==> config.mk <==
export PLATFORM = ihp-sg13g2
export DESIGN_NAME = hash_arbiter
export DESIGN_NICKNAME = d
export VERILOG_FILES = /design/src/rtl/hash_pkg.sv /design/src/rtl/rr_arbiter.sv /design/src/rtl/hash_arbiter.sv
export SDC_FILE = /design/constraint.sdc
export NUM_CORES = 1
export LEC_CHECK = 0
export BUFFER_PORTS_ARGS = -buffer_cell sg13g2_buf_2
export CAP_MARGIN = 25
export CORE_MARGIN = 25
export CORE_UTILIZATION = 45
export DETAILED_ROUTE_END_ITERATION = 8
export PLACE_DENSITY = 0.78
export SKIP_CTS_REPAIR_TIMING = 1
export SLEW_MARGIN = 20
export SYNTH_ARGS = -nofsm -noshare
export SYNTH_HDL_FRONTEND = slang
export SYNTH_SLANG_ARGS = --single-unit
==> constraint.sdc <==
create_clock -name CLK -period 2.14 [get_ports CLK]
set_input_delay 0.321 -clock CLK [delete_from_list [all_inputs] [get_ports CLK]]
set_output_delay 0.321 -clock CLK [all_outputs]
set_load 0.01 [all_outputs]
==> src/rtl/hash_pkg.sv <==
// Shared widths, the result tag carried alongside the hash core, and the key length check.
package hash_pkg;

  localparam int HASH_KEY_W   = 96;
  localparam int HASH_LEN_W   = 8;
  localparam int HASH_OUT_W   = 32;
  localparam int HASH_MAX_LEN = 12;
  localparam int HASH_WORD_W  = HASH_KEY_W / 3;
  localparam int HASH_IDX_W   = 3;

  typedef struct packed {
    logic                  valid;
    logic [HASH_IDX_W-1:0] idx;
    logic                  err;
  } hash_tag_t;

  // lookup3 single-block keys must hold 1..12 bytes
  function automatic logic hash_len_err(input logic [HASH_LEN_W-1:0] len);
    return (len == '0) || (len > HASH_LEN_W'(HASH_MAX_LEN));
  endfunction

endpackage

==> src/rtl/rr_arbiter.sv <==
// Round-robin grant: search starts one past the last granted index; pointer moves only on advance.
module rr_arbiter #(
  parameter int unsigned NREQ = 4
) (
  input  logic                    CLK,
  input  logic                    RST,
  input  logic [NREQ-1:0]         req,
  input  logic                    advance,
  output logic [NREQ-1:0]         gnt,
  output logic [$clog2(NREQ)-1:0] gnt_idx
);

  localparam int unsigned IW = $clog2(NREQ);

  logic [IW-1:0] last;
  logic [IW-1:0] cand;
  logic          found;

  always_comb begin
    gnt     = '0;
    gnt_idx = '0;
    cand    = '0;
    found   = 1'b0;
    for (int unsigned off = 1; off <= NREQ; off++) begin
      cand = IW'((32'(last) + off) % NREQ);
      if (!found && req[cand]) begin
        found     = 1'b1;
        gnt[cand] = 1'b1;
        gnt_idx   = cand;
      end
    end
  end

  always_ff @(posedge CLK) begin
    if (RST) begin
      last <= IW'(NREQ - 1);
    end else if (advance) begin
      last <= gnt_idx;
    end
  end

endmodule

==> src/rtl/hash_arbiter.sv <==
// Shares one fixed-latency lookup3 core among NREQ requesters and routes each result back.
// Optional per-requester grant statistics: define HASH_ARB_STATS_EN.
module hash_arbiter
  import hash_pkg::*;
#(
  parameter int unsigned NREQ     = 4,
  parameter int unsigned HASH_LAT = 3
) (
  input  logic                       CLK,
  input  logic                       RST,
  input  logic                       enable,
  input  logic [NREQ-1:0]            req_valid,
  output logic [NREQ-1:0]            req_ready,
  input  logic [NREQ*HASH_LEN_W-1:0] req_key_length,
  input  logic [NREQ*HASH_KEY_W-1:0] req_k,
  output logic                       core_valid,
  output logic [HASH_LEN_W-1:0]      core_key_length,
  output logic [HASH_WORD_W-1:0]     core_k0,
  output logic [HASH_WORD_W-1:0]     core_k1,
  output logic [HASH_WORD_W-1:0]     core_k2,
  input  logic [HASH_OUT_W-1:0]      core_hashkey,
  output logic [NREQ-1:0]            res_valid,
  output logic [HASH_OUT_W-1:0]      res_hashkey,
  output logic                       res_err,
  output logic                       busy
`ifdef HASH_ARB_STATS_EN
  ,
  input  logic [2:0]                 stat_sel,
  output logic [15:0]                stat_count
`endif
);

  localparam int unsigned IW = $clog2(NREQ);

  logic [NREQ-1:0]       arb_req;
  logic [NREQ-1:0]       gnt;
  logic [IW-1:0]         gnt_idx;
  logic                  xfer;
  logic [HASH_LEN_W-1:0] sel_len;
  logic [HASH_KEY_W-1:0] sel_k;
  hash_tag_t             tag_q [HASH_LAT+1];
  hash_tag_t             ret;

  assign arb_req = req_valid & {NREQ{enable & ~RST}};

  rr_arbiter #(.NREQ(NREQ)) u_rr (
    .CLK     (CLK),
    .RST     (RST),
    .req     (arb_req),
    .advance (xfer),
    .gnt     (gnt),
    .gnt_idx (gnt_idx)
  );

  assign req_ready = gnt;
  assign xfer      = |gnt;
  assign sel_len   = req_key_length[gnt_idx*HASH_LEN_W +: HASH_LEN_W];
  assign sel_k     = req_k[gnt_idx*HASH_KEY_W +: HASH_KEY_W];

  always_ff @(posedge CLK) begin
    if (RST) begin
      core_key_length <= '0;
      core_k0         <= '0;
      core_k1         <= '0;
      core_k2         <= '0;
    end else if (xfer) begin
      core_key_length             <= sel_len;
      {core_k0, core_k1, core_k2} <= sel_k;
    end
  end

  // Stage 0 of the tag pipe doubles as core_valid; stage HASH_LAT lines up with core_hashkey.
  always_ff @(posedge CLK) begin
    if (RST) begin
      for (int unsigned s = 0; s <= HASH_LAT; s++) begin
        tag_q[s] <= '0;
      end
    end else begin
      tag_q[0] <= '{valid: xfer, idx: HASH_IDX_W'(gnt_idx), err: xfer & hash_len_err(sel_len)};
      for (int unsigned s = 1; s <= HASH_LAT; s++) begin
        tag_q[s] <= tag_q[s-1];
      end
    end
  end

  assign core_valid = tag_q[0].valid;
  assign ret        = tag_q[HASH_LAT];

  always_ff @(posedge CLK) begin
    if (RST) begin
      res_valid   <= '0;
      res_hashkey <= '0;
      res_err     <= 1'b0;
    end else begin
      for (int unsigned i = 0; i < NREQ; i++) begin
        res_valid[i] <= ret.valid && (ret.idx == HASH_IDX_W'(i));
      end
      if (ret.valid) begin
        res_hashkey <= core_hashkey;
        res_err     <= ret.err;
      end
    end
  end

  always_comb begin
    busy = xfer | (|res_valid);
    for (int unsigned s = 0; s <= HASH_LAT; s++) begin
      busy = busy | tag_q[s].valid;
    end
  end

`ifdef HASH_ARB_STATS_EN
  logic [15:0] grant_cnt [NREQ];
  logic [15:0] stat_mux;

  always_comb begin
    stat_mux = '0;
    for (int unsigned i = 0; i < NREQ; i++) begin
      if (stat_sel == 3'(i)) stat_mux = grant_cnt[i];
    end
  end

  always_ff @(posedge CLK) begin
    if (RST) begin
      for (int unsigned i = 0; i < NREQ; i++) begin
        grant_cnt[i] <= '0;
      end
      stat_count <= '0;
    end else begin
      for (int unsigned i = 0; i < NREQ; i++) begin
        if (gnt[i] && grant_cnt[i] != '1) grant_cnt[i] <= grant_cnt[i] + 16'd1;
      end
      stat_count <= stat_mux;
    end
  end
`endif

endmodule

==> results by group <==
Status
  – Status: finished with violations
  – Failing checks: max-fanout violations

CTS
  – Sink Count: 159
  – CTS H-tree lvls: 5
  – TritonCTS clock tree: done
  – Root buffer cell: buf_8
  – Inserted Clock Buffers: 49
  – Bufs on Longest Clock Path: 3
  – Clk slew on worst S/H paths: 0.03 ns
  – Clk Latency, worst-skew pair: 0.37 ns

Synth
  – Top cells by area, synth: dfrbpq_1, mux2_1, nand2_1
  – Gate Count Post-Synth: 1111
  – Cell variety after synth: 31
  – Sequential area share after synthesis: 41.2%
  – Ys Warns: 1
  – Mapped cell area: 18900 um2
  – Top cell type's share of synthesized area: 41.2%
  – #FFs+latches synth: 159
  – Area leader, netlist: dfrbpq_1
  – Syn avg cell area: 17.0 um2

STA
  – Setup violators final: 0
  – Fin Setup TNS: 0 ns
  – Max-slew violations: 0
  – Final setup margin: 0.137 ns
  – Min Clock Period, post-route: 2.00 ns
  – Fin Clk Skew: 0.00400 ns
  – Slew at the pin closest to its max-slew limit: 0.255 ns
  – Fmax: 0.499 GHz
  – Slew headroom: 89.8%
  – Final Hold Fails: 0
  – Hold_ws: 0.135 ns
  – Final period util: 93.6%
  – Max-fanout violation count: 1

Setup path
  – RR Startpoint: u_rr.last[1]
  – Crit Path Max Fanout: 8
  – R2R setup slack: 0.14 ns
  – Worst setup path class: flop to flop
  – Crit path DAT: 2.24 ns
  – CP startpoint kind: flop
  – FF-to-FF path depth: 13
  – Crit. End Element: flop
  – WP data required: 2.38 ns
  – Reg2reg end: core_k0[15]

Floorplanning
  – Die width: 255 um
  – Ports: 602
  – Starting Density: 46.2%
  – Core area: 41000 um2
  – DIE AREA: 65100 um2
  – # rows: 53
  – Chip height: 255 um
  – N_taps: 0

Routing
  – Wirelength, routed: 66000 um
  – Metal4 wire len: 1910 um
  – Via-to-Cell Ratio: 5.55
  – Via count: 11034
  – DRC viols: 0
  – Initial DRC count: 824
  – Routed length on Metal2: 33800 um
  – Routed Antenna Nets: 0
  – Avg WL per Cell: 33.2 um
  – Metal3 WL: 30300 um
  – Pre-antenna DRT Iters: 5

Place
  – Placed Area: 25800 um2
  – Setup slack at placement: -0.0935 ns
  – Buffers added on ports: 601
  – Routability cong.: 0.640
  – DPL Wire Length: 56900 um

Layout
  – Number of antenna repair diodes: 0
  – Filler cell count: 2071
  – Design area: 27400 um2
  – P&R area growth vs syn: 44.7%
  – Fin nets: 2443
  – Ratio of cells with drive above 1 in the final layout: 35.9%

Min path
  – Worst hold path startpoint: core_hashkey[26]
  – Hold worst-path end: res_hashkey[26]
  – WHS Path Cells: 3
  – Worst hold path class: input port to flop

Global route
  – Vias in the first global route: 11567
  – First-pass GRT wire length: 92400 um
  – GRT Resource Usage Total: 12.8%
  – Initial antenna violation count: 0
  – Congestion Overflow GR: 0
  – Largest net degree at the start of global routing: 17

Pwr
  – Pleak: 1040 nW
  – Int Pwr: 8.13 mW
  – Combinational Power Share: 25.3%
  – Psw: 2.33 mW
  – Max rail drop VDD: 18.2 mV
  – Switching portion of total power: 22.3%
  – Flop pwr share: 43.9%
  – P per Cell Area: 382 nW/um2
  – Clock network power share: 30.8%

Job
  – Max cap viols: 0
## cell type report
class                      instances  area [um2]  share of cell area, %
sequential                       159        7790                   28.5
inverter                           8        45.4                  0.166
tie                              159        1150                   4.21
timing repair buffer             768        7030                   25.7
multi-input combinational        843        9850                   36.0
clock inverter                     1        5.44                 0.0199
clock buffer                      49        1500                   5.49
## cells in the mapped netlist, drive strengths merged
cell type and n:
dfrbpq 159, a21oi 49, nand2b 5, inv 8, and3 6, nor3 58, or2 5, nor4 4
nand4 6, nand3 10, nand2 133, nor2b 17, a22oi 51, or3 3, a21o 3, nand3b 2
a221oi 3, and2 46, nor2 124, o21ai 58, mux4 5, mux2 255, buf 100, tiehi 1
## layer usage
metal | vias to the layer above | track usage [%] | share of wire, %
Metal5 | - | 0 | 0.012
Metal4 | 6 | 0.0731 | 2.9
Metal3 | 301 | 21.1 | 46
Metal2 | 5126 | 31.1 | 51
Metal1 | 5601 | - | -
## kinds of logic (layout without fill, tap and decap cells)
group / count (synthesis) / after routing / share of synthesized area, %
AOI/OAI and AO/OA: 164 / 164 / 8.49
buffers and inverters: 108 / 826 / 6.86
DFF: 159 / 159 / 41.2
muxes: 260 / 260 / 25.5
other: 1 / 159 / 0.0384
and+or+nand+nor: 419 / 419 / 18.0
## registers in the layout (all words and copies together) (netlist names)
signal,flops
core_k0,32
tag_q,16
res_err,1
u_rr.last,2
core_k1,32
core_k2,32
core_key_length,8
res_valid,4
res_hashkey,32
## power by group through the flow
| stage | combinational (mW) | sequential [mW] | clock (mW) |
|---|---|---|---|
| final | 2.64 | 4.60 | 3.22 |
| after detailed placement | 2.60 | 4.63 | 0 |
| after floorplan | 1.65 | 4.65 | 0 |
| after global routing | 2.84 | 4.62 | 3.41 |
| after CTS | 2.61 | 4.60 | 3.26 |
| after global placement | 2.56 | 4.62 | 0 |
## worst max-delay path by stage
stage | slack, ns | end | start
floorplan | 0.33 | tag_q[0][0] | RST
global placement | 0.02 | core_k0[4] | RST
detailed placement | -0.09 | core_k0[29] | RST
CTS | -0.06 | busy | u_rr.last[1]
global route | -0.02 | req_ready[3] | u_rr.last[1]
finish | 0.14 | core_k0[15] | u_rr.last[1]
## cells in the final DEF, fill, tap and decap left out
cell type,instances
and3_1,6
buf_4,10
nand2_2,1
inv_1,8
mux4_1,5
nor3_2,2
nor4_1,4
buf_16,16
a22oi_1,51
nand3b_1,2
a21o_1,3
inv_2,1
a21oi_2,2
or2_1,5
tiehi,159
nand2b_1,5
buf_1,113
nand4_1,6
and2_1,46
mux2_1,255
o21ai_1,58
nor2_1,123
buf_2,630
nand2_1,132
a221oi_1,3
a21oi_1,47
dfrbpq_1,157
or3_1,3
nor2_2,1
nor2b_1,17
dfrbpq_2,2
buf_8,48
nor3_1,56
nand3_1,10
## worst max-delay path, stage by stage, from the launching register on
cell      delay [ns]
dfrbpq_2        0.23
buf_2           0.13
nand2_2         0.07
a21o_1          0.14
a221oi_1        0.23
nor3_2          0.10
nor2_2          0.10
buf_4           0.16
buf_8           0.10
buf_1           0.17
mux2_1          0.21
mux2_1          0.12
nor2_1          0.07
nor3_1          0.05
## through the flow
stage	std cells	power, mW	utilization, %
after floorplan	1269	6.30	-
after global placement	1934	7.18	63.0
after detailed placement	1934	7.23	63.0
after CTS	1984	10.5	66.6
after global routing	1987	10.9	66.9
final	1987	10.5	66.9
(Power assumes the default switching activity.)
